===== config.mk =====
export PLATFORM = asap7
export DESIGN_NAME = i2c_txn_sequencer
export DESIGN_NICKNAME = d
export VERILOG_FILES = /design/src/rtl/i2c_txn_sequencer.sv
export SDC_FILE = /design/constraint.sdc
export NUM_CORES = 1
export LEC_CHECK = 0
export BUFFER_PORTS_ARGS = -buffer_cell BUFx4_ASAP7_75t_R
export CAP_MARGIN = 20
export CORE_ASPECT_RATIO = 0.7
export CORE_UTILIZATION = 51
export CORNER = TC
export CTS_CLUSTER_SIZE = 24
export DETAILED_ROUTE_END_ITERATION = 10
export MAX_ROUTING_LAYER = M5
export PLACE_DENSITY = 0.78
export SLEW_MARGIN = 20
export SYNTH_ARGS = -nofsm -noshare
export SYNTH_HDL_FRONTEND = slang
export SYNTH_SLANG_ARGS = --single-unit

===== constraint.sdc =====
# times in ps, capacitances in fF
create_clock -name i_clk -period 360 [get_ports i_clk]
set_input_delay 72 -clock i_clk [delete_from_list [all_inputs] [get_ports i_clk]]
set_output_delay 72 -clock i_clk [all_outputs]
set_load 2 [all_outputs]

===== src/rtl/i2c_txn_sequencer.sv =====
// i2c_txn_sequencer: runs single-register writes and repeated-start register
// reads on an i2c_master, sharing it round-robin between two requesters and
// returning one response (read data or error code) per transaction.
// Optional macro I2C_SEQ_RETRY_EN: a NACKed transaction is restarted from its
// first step up to RETRY_MAX times before the NACK is reported.
module i2c_txn_sequencer #(
  parameter int TIMEOUT_CYC = 4096,
  parameter int RETRY_MAX   = 2
) (
  input  logic        i_clk,
  input  logic        reset_n,
  input  logic [1:0]  req_valid,
  output logic [1:0]  req_ready,
  input  logic [1:0]  req_rw,
  input  logic [13:0] req_dev,
  input  logic [15:0] req_reg,
  input  logic [15:0] req_wdata,
  output logic        rsp_valid,
  output logic        rsp_id,
  output logic [1:0]  rsp_err,
  output logic [7:0]  rsp_rdata,
  output logic [7:0]  m_addr_cmd_data,
  output logic        m_start,
  output logic        m_stop,
  output logic        m_rw_data,
  input  logic [3:0]  m_status,
  input  logic [7:0]  m_data
);

  typedef enum logic [2:0] {IDLE, ISSUE, WAIT_ACC, WAIT_DONE, ERR, RESP} state_t;

  localparam logic [15:0] TIMEOUT_LAST = 16'(TIMEOUT_CYC - 1);

  // m_status fields
  logic nack_addr, nack_data, tx_busy, data_ready;
  assign {nack_addr, nack_data, tx_busy, data_ready} = m_status;

  state_t      state, next_state;
  logic [1:0]  step, next_step;
  logic        last_grant, owner, grant, do_grant;
  logic        lat_rw;
  logic [6:0]  lat_dev;
  logic [7:0]  lat_reg, lat_wdata, rdata_q;
  logic [1:0]  err_q, err_code;
  logic [15:0] timer;
  logic        timer_clr, capture, set_err;
  logic [6:0]  gdev;
  logic [7:0]  greg, gwdata;
`ifdef I2C_SEQ_RETRY_EN
  logic [7:0]  retry_cnt;
  logic        retry;
`endif

  // Byte presented to the master for each step; STOP carries no byte.
  function automatic logic [7:0] step_byte(input logic rw, input logic [6:0] dev,
                                           input logic [7:0] rg, input logic [7:0] wd,
                                           input logic [1:0] st);
    case (st)
      2'd0:    step_byte = {dev, 1'b0};
      2'd1:    step_byte = rg;
      2'd2:    step_byte = rw ? {dev, 1'b1} : wd;
      default: step_byte = 8'h00;
    endcase
  endfunction

  assign gdev   = grant ? req_dev[13:7]    : req_dev[6:0];
  assign greg   = grant ? req_reg[15:8]    : req_reg[7:0];
  assign gwdata = grant ? req_wdata[15:8]  : req_wdata[7:0];

  // Strobes come straight from ISSUE so reset silences them immediately.
  assign m_start   = (state == ISSUE) && ((step == 2'd0) || ((step == 2'd2) && lat_rw));
  assign m_rw_data = (state == ISSUE) && ((step == 2'd1) || ((step == 2'd2) && !lat_rw));
  assign m_stop    = (state == ISSUE) && (step == 2'd3);
  assign rsp_valid = (state == RESP);

  // State and step register.
  always_ff @(posedge i_clk or negedge reset_n) begin
    if (!reset_n) begin
      state <= IDLE;
      step  <= 2'd0;
    end else begin
      state <= next_state;
      step  <= next_step;
    end
  end

  // Arbitration, step sequencing, status evaluation and timeout decisions.
  always_comb begin
    next_state = state;
    next_step  = step;
    grant      = 1'b0;
    do_grant   = 1'b0;
    timer_clr  = 1'b0;
    capture    = 1'b0;
    set_err    = 1'b0;
    err_code   = 2'd0;
`ifdef I2C_SEQ_RETRY_EN
    retry      = 1'b0;
`endif
    case (state)
      IDLE: begin
        if (req_valid != 2'b00) begin
          do_grant   = 1'b1;
          grant      = (req_valid == 2'b11) ? ~last_grant : req_valid[1];
          next_state = ISSUE;
          next_step  = 2'd0;
        end
      end
      ISSUE: begin
        next_state = WAIT_ACC;
        timer_clr  = 1'b1;
      end
      WAIT_ACC: begin
        if (tx_busy) begin
          next_state = WAIT_DONE;
          timer_clr  = 1'b1;
        end else if (timer == TIMEOUT_LAST) begin
          next_state = ERR;
          set_err    = 1'b1;
          err_code   = 2'd3;
        end
      end
      WAIT_DONE: begin
        if (!tx_busy) begin
          if (nack_addr || nack_data) begin
            err_code = nack_addr ? 2'd1 : 2'd2;
`ifdef I2C_SEQ_RETRY_EN
            if (retry_cnt < 8'(RETRY_MAX)) begin
              retry      = 1'b1;
              next_state = ISSUE;
              next_step  = 2'd0;
            end else begin
              set_err    = 1'b1;
              next_state = ERR;
            end
`else
            set_err    = 1'b1;
            next_state = ERR;
`endif
          end else begin
            capture = lat_rw && (step == 2'd2) && data_ready;
            if (step == 2'd3) begin
              next_state = RESP;
            end else begin
              next_step  = step + 2'd1;
              next_state = ISSUE;
            end
          end
        end else if (timer == TIMEOUT_LAST) begin
          next_state = ERR;
          set_err    = 1'b1;
          err_code   = 2'd3;
        end
      end
      ERR:     next_state = RESP;
      RESP:    next_state = IDLE;
      default: next_state = IDLE;
    endcase
  end

  // Request latching, master byte, timer, read data, error and response registers.
  always_ff @(posedge i_clk or negedge reset_n) begin
    if (!reset_n) begin
      req_ready       <= 2'b00;
      last_grant      <= 1'b1;
      owner           <= 1'b0;
      lat_rw          <= 1'b0;
      lat_dev         <= 7'h00;
      lat_reg         <= 8'h00;
      lat_wdata       <= 8'h00;
      rdata_q         <= 8'h00;
      err_q           <= 2'd0;
      timer           <= 16'h0000;
      m_addr_cmd_data <= 8'h00;
      rsp_id          <= 1'b0;
      rsp_err         <= 2'd0;
      rsp_rdata       <= 8'h00;
`ifdef I2C_SEQ_RETRY_EN
      retry_cnt       <= 8'h00;
`endif
    end else begin
      req_ready <= 2'b00;
      if (do_grant) begin
        req_ready[grant] <= 1'b1;
        owner            <= grant;
        lat_rw           <= req_rw[grant];
        lat_dev          <= gdev;
        lat_reg          <= greg;
        lat_wdata        <= gwdata;
        rdata_q          <= 8'h00;
        err_q            <= 2'd0;
        m_addr_cmd_data  <= {gdev, 1'b0};
`ifdef I2C_SEQ_RETRY_EN
        retry_cnt        <= 8'h00;
`endif
      end else if ((next_state == ISSUE) && (next_step != 2'd3)) begin
        m_addr_cmd_data <= step_byte(lat_rw, lat_dev, lat_reg, lat_wdata, next_step);
      end
`ifdef I2C_SEQ_RETRY_EN
      if (retry) retry_cnt <= retry_cnt + 8'd1;
`endif
      if (timer_clr) timer <= 16'h0000;
      else if ((state == WAIT_ACC) || (state == WAIT_DONE)) timer <= timer + 16'd1;
      if (capture) rdata_q <= m_data;
      if (set_err) err_q <= err_code;
      if (next_state == RESP) begin
        rsp_id    <= owner;
        rsp_err   <= err_q;
        rsp_rdata <= ((err_q == 2'd0) && lat_rw) ? rdata_q : 8'h00;
      end
      if (state == RESP) last_grant <= owner;
    end
  end

endmodule


; Word-level counts from Yosys, hierarchy flattened
; Cells that the tools add are included.
[classes]
add_sub_neg = 2
magnitude_cmp = 2
n_eq_ne = 15
muxes = 52
n_bitwise = 1
reduce_logical = 23
[ops]
columns = cell, count
row1 = 8-bit 2-to-1 mux, 8
row2 = 16-bit 2-to-1 mux, 2
row3 = 2-bit 2-to-1 mux, 12
row4 = 8-bit case mux with 3 select lines, 1
row5 = 3-bit 2-to-1 mux, 6
row6 = 16-bit by 1-bit adder with 16-bit output (second input constant), 1
row7 = 16-bit by 12-bit == test with 1-bit output (second input constant), 1
row8 = 1-bit 2-to-1 mux, 16
row9 = 3-bit case mux with 5 select lines, 1
row10 = 2-bit nonzero test, 5
row11 = 3-bit == test (second input constant), 3
row12 = 1-bit logical AND, 9
row13 = 2-bit == test (second input constant), 4
row14 = 2-bit case mux with 2 select lines, 2
row15 = 7-bit 2-to-1 mux, 1
row16 = 3-bit by 1-bit == test with 1-bit output (second input constant), 2
row17 = 3-bit by 2-bit == test with 1-bit output (second input constant), 2
row18 = 2-bit logical NOT, 3
row19 = 2-bit by 1-bit == test with 1-bit output (second input constant), 2
row20 = 1-bit logical OR, 4
row21 = 1-bit case mux with 2 select lines, 2
row22 = 3-bit logical NOT, 1
row23 = 2-bit by 1-bit adder with 2-bit output (second input constant), 1
row24 = 1-bit by 2-bit < comparator with 1-bit output (second input constant), 1
row25 = 5 further kinds, 5
[totals]
register_bits = 78
output_inout_bits = 25
wordCells = 111

; Longest topological paths before layout
; Gate-level depths: netlist (run 1).
[depth]
depth_word = 9
depth_mapped = 9
ltp_nobuf = 6

; Worst setup path after synthesis (run 1)
; Ideal clock, no wire load.
[synth_timing]
kind = reg2reg
from = reg timer[2]
to = reg timer[15]
setup_ps = 18.5
arrival_time_ps = 328.7
path_slack_ps = 12.8
path_stages_with_launch = 7
period_less_slack_ps = 347.2
cell_sequence = DFFASRHQNx1 OR4x1 OR5x2 OR2x6 OR5x1 XOR2x2 AND2x4
[synth_via]
elab_chain_len = 3
[synth_rtl]
columns = item, line_no
row1 = "start, declared", 45  ; logic [15:0] timer;
row2 = "start signal, assigned", 203  ; else if ((state == WAIT_ACC) || (state == WAIT_DONE)) timer <= timer + 16'd1;
row3 = 16-bit by 1-bit adder with 16-bit output, 203
row4 = 16-bit 2-to-1 mux, 203
row5 = 16-bit 2-to-1 mux, 202  ; if (timer_clr) timer <= 16'h0000;
; Every way passes these cells. The select of a mux whose other input is x is not followed.
; A chain may end at the register's enable or synchronous reset.

; Worst setup path in the final report (run 1)
[layout_timing]
from = reg state[0]
to = reg m_addr_cmd_data[4]
[layout_via]
elab_chain_len = 6
elab_cells_between_ends = 24
classes_between = 8 x eq/ne / 12 x mux / 4 x reduce/logical
[layout_rtl]
columns = item, line_no
row1 = "start, declared", 38  ; state_t state, next_state;
row2 = "start signal, assigned", 82  ; state <= next_state;
row3 = 3-bit by 2-bit == test with 1-bit output (tied with other cells), 100  ; case (state)
row4 = 2-bit case mux with 2 select lines (tied with other cells), 100
row5 = 2-bit == test (tied with other cells), 58  ; case (st)
row6 = 8-bit case mux with 3 select lines or 3-bit by 1-bit == test with 1-bit output (tied branches), "58, 196"
row7 = 8-bit 2-to-1 mux or 1-bit logical AND (tied branches), 196  ; end else if ((next_state == ISSUE) && (next_step != 2'd3)) begin
row8 = 8-bit 2-to-1 mux or 2-bit nonzero test (tied branches), --
row9 = "end signal, assigned", 192  ; m_addr_cmd_data <= {gdev, 1'b0};
row10 = "end signal, assigned", 197  ; m_addr_cmd_data <= step_byte(lat_rw, lat_dev, lat_reg, lat_wdata, next_step);
row11 = "end, declared", 22  ; output logic [7:0] m_addr_cmd_data,
; Parallel ways exist; a longest one is shown, timed or not. The select of a mux whose other input is x is not followed.

==> results of run 1 <==
## critical path: cells and delay by family (launching register included)
kind	cells	cell delay, ps
simple gates	4	154
compound gates	2	76
flops	1	75
buf+inv	1	35
## final timing paths
path | from | endpoint | cells past startpoint
max | state[0] | m_addr_cmd_data[4] | 7
min | reset_n | lat_wdata[5] | 1
min in group i_clk | req_wdata[6] | lat_wdata[6] | 2
max reg2reg | state[0] | m_addr_cmd_data[4] | 7
max in group asynchronous | reset_n | m_addr_cmd_data[3] | 2
min reg2reg | rsp_rdata[3] | rsp_rdata[3] | 1
## synth_stat cells (2+ instances only)
cell type / number
NAND3x1: 2
AOI21x1: 13
XOR2x2: 4
OA21x2: 23
OA211x2: 15
OR3x1: 20
AO32x1: 11
AO221x1: 10
NOR3x1: 4
NAND2x1: 15
OR2x2: 6
OR4x1: 8
OAI21x1: 6
INVx1: 62
DFFASRHQNx1: 78
AND3x1: 20
AND4x1: 8
NOR2x1: 17
AO22x1: 18
AO21x1: 44
BUFx3: 3
AND2x2: 12
BUFx2: 21
## through the flow
stage          util (%)  setup WS [ps]  cell area [sq um]
4_1_cts            64.9           7.81               78.5
6_report           65.0           10.7               78.6
2_1_floorplan         -           12.8               65.9
5_1_grt            65.0           1.81               78.6
3_3_place_gp       63.4           16.4               76.7
3_5_place_dp       63.4           8.77               76.7
## per-layer routing
layer | share of wire (%) | up-vias | global-route usage [%] | routed length [um]
M7 | 0 | - | - | 0
M6 | 0 | 0 | - | 0
M5 | 3.8 | 0 | 2.48 | 50
M4 | 11 | 53 | 2.86 | 145
M3 | 45 | 351 | 16.9 | 593
M2 | 40 | 2576 | 25.2 | 533
M1 | - | 1800 | - | -
## power by group through the flow
stage               clock [mW]  combinational (mW)  sequential [mW]
CTS                      0.167               0.659            0.405
global route             0.175               0.702            0.405
detailed placement           0               0.656            0.411
global placement             0               0.650            0.410
finish                   0.165               0.671            0.401
floorplan                    0               0.520            0.401
## cells by family (layout without fill, tap and decap cells)
family | after synthesis | after routing
flops | 78 | 78
simple gates | 118 | 118
xor+xnor | 5 | 5
compound gates | 145 | 145
other cells | 1 | 78
buf+inv | 87 | 188
## cell type report
cell class,count,area (sq um)
fillers,660,42.3
flip-flops and latches,78,29.6
multi-input cells,268,28.3
repair buffers,110,11.0
tie cells,78,3.41
inverters,62,2.71
well taps,68,1.98
clock buffers,12,1.37
clock inverters,4,0.350
## repair_timing
action	in CTS	in global routing
setup buffers	0	2
setup endpoints to repair	0	8
resized for setup	0	1
==> results.md, run 1 <==
* Run status: finished clean
* Hold-fix buffers, CTS at 0
* Vias per inst at 7.03
* Tightest Hold Check Type: input port to asynchronous set/reset pin
* Hold WS at 23.5 ps
* Top cell type's share of synthesized area at 47.3%
* Max incr delay on CP at 75 ps
* Number of placed I/O pins at 89
* Crit Path Max Fanout at 9
* Crit path kind: flip-flop to flip-flop
* Most flops, register: timer
* Static Leakage at 57.0 nW
* Reg clk slew, reported paths at 25 ps
* Switch Pwr at 0.486 mW
* Clock sink total at 78
* Post-route minimum period at 349 ps
* Vias in the first global route at approximately 4.3k
* Synthesized area at 62.5 sq um
* Peak supply drop at 0.00413 V
* Critical Path, Cell by Cell: BUFx3 -> NOR2x1 -> AO32x1 -> OR3x1 -> NAND3x1 -> NOR2x2 -> OA21x2
* Logic pwr share at 54.3%
* Post-DP HPWL at 993 um
* Initial Util at 51.7%
* P_int at 0.751 mW
* Worst EP required at 419 ps
* PD cells at 15,700 nW/um^2
* Syn-to-layout area delta at 25.8%
* Critical Path AT at 408 ps
* R2R Setup Slk at 11 ps
* Largest family of logic cells by synthesized area: compound AO/OA/AOI/OAI gates
* Highest clock rate at 2860 MHz
* Endpoints failing setup at 0
* Simple-Gate Fraction of Synth Area at 18.1%
* Reg power frac at 32.4%
* Largest net degree at the start of global routing at between 50 and 60
* Crit end category: flip-flop
* RSZ-0062 raised after global routing: false
* Post-Syn Area per Cell at 0.144 sq um
* Ys flop type: DFFASRHQNx1
* GP Congestion at 0.658
* CP max-delay cell: DFFASRHQNx1
* Die area at roughly 170 sq um
* Global-route wire length before repair at roughly 2100 um
* Critical Path Source Type: flip-flop
* Drt drc at 0
* Final cycle utilization of the critical path at between 90% and 100%
* Die Y at 11.3 um
* Commonest non-fill, non-tap cell in the layout: BUFx4
* Placed Instances at roughly 660
* Port buffer count at 88
* Clock Skew at 4.82 ps
* Share of cells above drive strength 1 at 31.7%
* CTS max path bufs at 2
* Sw Ratio at 39.3%
* Fin nets at 671
* Distinct cells, synth at 37
* Total power at 1.24 mW
* Most frequent cells in the layout: BUFx4, DFFASRHQNx1, TIEHIx1
* Setup TNS at 0 ps
* Final Slew Violations at 0
* Total number of vias at 4,780
* Main area contributors after synthesis: DFFASRHQNx1, AO21x1, INVx1
* H-Tree Depth at 3
* Slew headroom at 57.3%
* Area fraction in compound gates after synthesis at about 26%
* Final hold violation count at 0
* Final Non-Filler Cells at 680
* Max-cap violation count at 0
* Clock power share at 13.4%
* Area share of fa/ha/maj cells after synthesis at 0%
* Synth Instances at ~430
* Tightest Pin Transition at roughly 140 ps
* Site Rows at 34
* Die extent in x at 15.2 um
* YS warnings at 1
* Largest register FFs at 16
* Global route overflow at 0
* DRT iter0 DRCs at 180
* Antenna Cells at 0
* Worst skew pair latency at 65 ps
* Placeable Area at 121 sq um
* Seq cells post-synth at 78
* Total wire length at 1320 um
* Wire per inst at 1.95 um
* Final ANT Viol Nets at 0
* Leading area contributor after synthesis: DFFASRHQNx1
* All-Layer GR Usage at 12.5%
* Post-synthesis xor/xnor area fraction at 1.28%
* Total CTS buffers at 9
* Synth async-reset ratio at 100%
* Sequential-to-total area share from yosys stat at 47.3%
* First-pass DRT Iterations at 4
* CTS tree: done
* CTS root buffer: BUFx4
Power figures use the tool's default switching activity.
==> run 2: changes to the inputs <==
Settings changed: CELL_PAD_IN_SITES_DETAIL_PLACEMENT set to 1, CELL_PAD_IN_SITES_GLOBAL_PLACEMENT set to 1, CORE_UTILIZATION 51 to 41, PLACE_DENSITY 0.78 to not set, PLACE_DENSITY_LB_ADDON set to 0.1.
==> results.md, run 2 (same netlist as run 1, synthesis figures left out) <==
* Drt drc at 0
* Largest net degree at the start of global routing at 64
* Die area at 207 sq um
* Final Non-Filler Cells at 694
* Crit end category: flip-flop
* Global-route wire length before repair at around 2400 um
* Syn-to-layout area delta at 27.2%
* Hold-fix buffers, CTS at 0
* CTS tree: done
* Initial Util at between 40% and 50%
* Global route overflow at 0
* CTS max path bufs at 2
* Placeable Area at 147 sq um
* Post-DP HPWL at 1160 um
* Commonest non-fill, non-tap cell in the layout: BUFx4
* Clock Skew at 4.05 ps
* Critical Path Source Type: flip-flop
* Worst skew pair latency at 65 ps
* Most frequent cells in the layout: BUFx4, DFFASRHQNx1, TIEHIx1
* Highest clock rate at 2860 MHz
* Run status: finished clean
* Antenna Cells at 0
* Total number of vias at 4,880
* CTS root buffer: BUFx4
* Post-route minimum period at 350 ps
* Final cycle utilization of the critical path at 97.2%
* Clock sink total at 78
* Total wire length at around 1500 um
* Wire per inst at 2.19 um
* H-Tree Depth at 3
* Footprint of the multi-input gates at 28.3 sq um
* Final Slew Violations at 0
* Max-cap violation count at 0
* Port buffer count at 88
* Number of placed I/O pins at 89
* RSZ-0062 raised after global routing: false
* Die extent in x at 16.8 um
* PD cells at ~16,000 nW/um^2
* Final hold violation count at 0
* Tightest Pin Transition at 186 ps
* Vias per inst at 7.03
* Tightest Hold Check Type: input port to asynchronous set/reset pin
* Largest register FFs at 16
* Fin nets at 680
* Fill count at between 1k and 1.5k
* Worst EP required at 412 ps
* Site Rows at 37
* Setup TNS at 0 ps
* Crit path kind: flip-flop to flip-flop
* GP Congestion at 0.613
* Placed Instances at 674
* First-pass DRT Iterations at 4
* Vias in the first global route at 4,650
* Static Leakage at 58.3 nW
* FF/Latch Area at 29.6 sq um
* Critical Path AT at 401 ps
* Slew headroom at 41.8%
* Total CTS buffers at 9
* Endpoints failing setup at 0
* Crit Path Max Fanout at 11
* Share of cells above drive strength 1 at 32.7%
* All-Layer GR Usage at 11.9%
* Final ANT Viol Nets at 0
* Hold WS at around 22 ps
* Peak supply drop at 0.00452 V
* Die Y at approximately 12 um
* DRT iter0 DRCs at 120
* Reg clk slew, reported paths at 25 ps
* Most flops, register: timer
## run 2: power by group
part / internal, mW / leakage (nW) / switching [mW]
Sequential: 0.349 / 12.8 / 0.0527
Clock: 0.0718 / 2.05 / 0.0934
Combinational: 0.344 / 43.5 / 0.351
## run 2: repair_timing
| item | CTS | global route |
|---|---|---|
| setup endpoints to repair | 3 | 5 |
| setup buffers | 1 | 4 |
| gates cloned | 0 | 0 |
| gates resized for setup | 0 | 2 |
| endpoints found under the hold margin | 0 | 0 |
## run 2: worst paths after layout
check / slack, ps / from / cells past startpoint / end
worst max-delay path: 10 / state[1] / 7 / timer[15]
worst min register to register: 57 / rsp_rdata[3] / 1 / rsp_rdata[3]
worst min-delay path: 22 / reset_n / 1 / timer[4]
min in group i_clk: 32 / m_data[5] / 2 / rdata_q[5]
max in group asynchronous: 234 / reset_n / 1 / last_grant
worst max register to register: 10 / state[1] / 7 / timer[15]
## run 2: metal layers
layer	vias to the layer above	GRT usage (%)	wire length, um
M2	2711	22.7	645
M4	52	3.32	151
M7	-	-	0
M1	1817	-	-
M5	0	2.17	43
M6	0	-	0
M3	300	16.6	679
## run 2: final cells by class
type	instances	area share [%]
Tie cell	78	4.29
Inverter	62	3.43
Tap cell	74	2.71
Clock buffer	11	1.63
Multi-Input combinational cell	268	35.6
Timing Repair Buffer	119	14.8
Clock inverter	4	0.458
Sequential cell	78	37.2
## run 2: through the flow
| stage | cell area [sq um] | total power, mW | setup slack (ps) | utilization [%] |
|---|---|---|---|---|
| after global routing | 79.6 | 1.31 | 1.99 | 54.2 |
| after detailed placement | 77.4 | 1.09 | 8.83 | 52.8 |
| final | 79.6 | 1.26 | 10.2 | 54.2 |
| after global placement | 77.4 | 1.08 | 12.3 | 52.8 |
| after floorplan | 65.9 | 0.921 | 12.8 | - |
| after CTS | 79.2 | 1.26 | 5.05 | 54.0 |
## run 2: critical path, stage by stage, from the launching register on
cell	delay [ps]
DFFASRHQNx1	77
BUFx6f	32
AND2x2	26
OR5x2	58
OR2x6	32
OR5x1	53
XOR2x2	38
AND2x4	18
==> run 3: changes to the inputs <==
Settings changed: CORE_UTILIZATION 41 to 27.
==> results.md, run 3 (same netlist as run 1, synthesis figures left out) <==
* Global-route wire length before repair at 2530 um
* Site Rows at 46
* Final ANT Viol Nets at 0
* CTS root buffer: BUFx4
* Commonest non-fill, non-tap cell in the layout: BUFx4
* CTS max path bufs at 2
* All-Layer GR Usage at approximately 9%
* Highest clock rate at slightly below 3000 MHz
* Most frequent cells in the layout: BUFx4, DFFASRHQNx1, TIEHIx1
* Total wire length at 1640 um
* Post-route minimum period at 343 ps
* H-Tree Depth at 3
* R2R Setup Slk at 17 ps
* Tightest Pin Transition at roughly 93 ps
* Placed Instances at ~690
* Slew headroom at 70.9%
* Tightest Hold Check Type: input port to asynchronous set/reset pin
* Clock sink total at 78
* Worst reg2reg startpoint: state[0]
* Final Non-Filler Cells at just over 700
* Crit end category: flip-flop
* Placeable Area at around 230 sq um
* Endpoints failing setup at 0
* R2R Path End: rsp_id
* Port buffer count at 88
* Run status: finished clean
* Number of placed I/O pins at 89
* Total CTS buffers at 9
* Die Y at 14.7 um
* Crit Path Max Fanout at 7
* Critical Path Source Type: flip-flop
* Reg clk slew, reported paths at 25 ps
* Static Leakage at 57.8 nW
* Max-cap violation count at 0
* Wire per inst at 2.32 um
* Global route overflow at 0
* Peak supply drop at 0.00283 V
* First-pass DRT Iterations at 4
* Critical Path AT at between 300 and 400 ps
* Largest net degree at the start of global routing at 38
* Syn-to-layout area delta at 27.5%
* Drt drc at 0
* RSZ-0062 raised after global routing: false
* Vias in the first global route at 4,563
* Vias per inst at roughly 6.9
* Reg2reg path depth at 8
* CTS tree: done
* Largest register FFs at 16
* DRT iter0 DRCs at approximately 120
* Post-DP HPWL at around 1200 um
* Fin nets at 678
* Clock Skew at 5.04 ps
* Total number of vias at 4,886
* Die extent in x at 20.2 um
* Final hold violation count at 0
* Final Slew Violations at 0
* Most flops, register: timer
* GP Congestion at 0.589
* Final cycle utilization of the critical path at 95.3%
* Worst skew pair latency at 65 ps
* Setup TNS at 0 ps
* Worst EP required at 409 ps
* Share of cells above drive strength 1 at between 30% and 40%
* Crit path kind: flip-flop to flip-flop
* Antenna Cells at 0
* Die area at ~300 sq um
* Initial Util at 27.7%
* PD cells at 15,700 nW/um^2
[run 3: changes by cell type in the layout (fill, tap and decap cells not counted), sizes merged]
cell | before | now
BUF | 130 | 128
INV | 66 | 65
[run 3: metrics by stage]
step	setup WS (ps)	utilization (%)	power, mW	cell area [sq um]	hold WS, ps
5_1_grt	5.63	35.4	1.31	79.7	9.14
3_3_place_gp	13.3	34.7	1.10	78.2	57.9
3_5_place_dp	7.17	34.7	1.11	78.2	58.4
2_1_floorplan	12.8	-	0.921	65.9	45.3
4_1_cts	3.05	35.4	1.26	79.7	9.28
6_report	16.9	35.4	1.25	79.7	12.0
[run 3: layer usage]
| layer | vias up | wire [um] | GRT usage, % |
|---|---|---|---|
| M7 | - | 0 | - |
| M6 | 0 | 0 | - |
| M5 | 0 | 57 | 1.76 |
| M4 | 53 | 105 | 2.24 |
| M3 | 209 | 705 | 12.1 |
| M2 | 2812 | 774 | 17.6 |
| M1 | 1812 | - | - |
[run 3: timing repair]
| action | 4_1_cts | 5_1_grt |
|---|---|---|
| gates resized for setup | 0 | 2 |
| hold buffers | 0 | 0 |
| endpoints found under the setup margin | 1 | 11 |
| setup buffers | 1 | 0 |
[run 3: worst max-delay path: stages, from the launching register on]
cell and delay (ps):
DFFASRHQNx1 82, BUFx3 33, NOR2x1 18, AO32x1 40, OR3x1 40, AND3x1 26
NAND2x1 31, BUFx6f 30, OA21x2 22
[run 3: worst max-delay path by stage]
stage | slack [ps] | to | from
after floorplan | 13 | timer[15] | timer[2]
after global placement | 13 | m_addr_cmd_data[5] | m_status[1]
after detailed placement | 7 | m_addr_cmd_data[6] | state[1]
after CTS | 3 | m_addr_cmd_data[5] | state[1]
after global routing | 6 | rsp_id | state[0]
final | 17 | rsp_id | state[0]
[run 3: area by class of cell]
cell class                      count  area [sq um]
Clock buffer                       11          1.17
Tap cell                           92          2.68
Inverter                           62          2.73
Clock inverter                      3         0.262
Timing Repair Buffer              117          11.6
Multi-Input combinational cell    268          28.3
Tie cell                           78          3.41
Sequential cell                    78          29.6
Fill cell                        1333           146
[run 3: power breakdown]
part	total (mW)	leakage, nW	switching (mW)	internal (mW)
logic	0.695	43.3	0.354	0.340
registers	0.403	12.8	0.0542	0.349
clock network	0.151	1.69	0.0901	0.0612
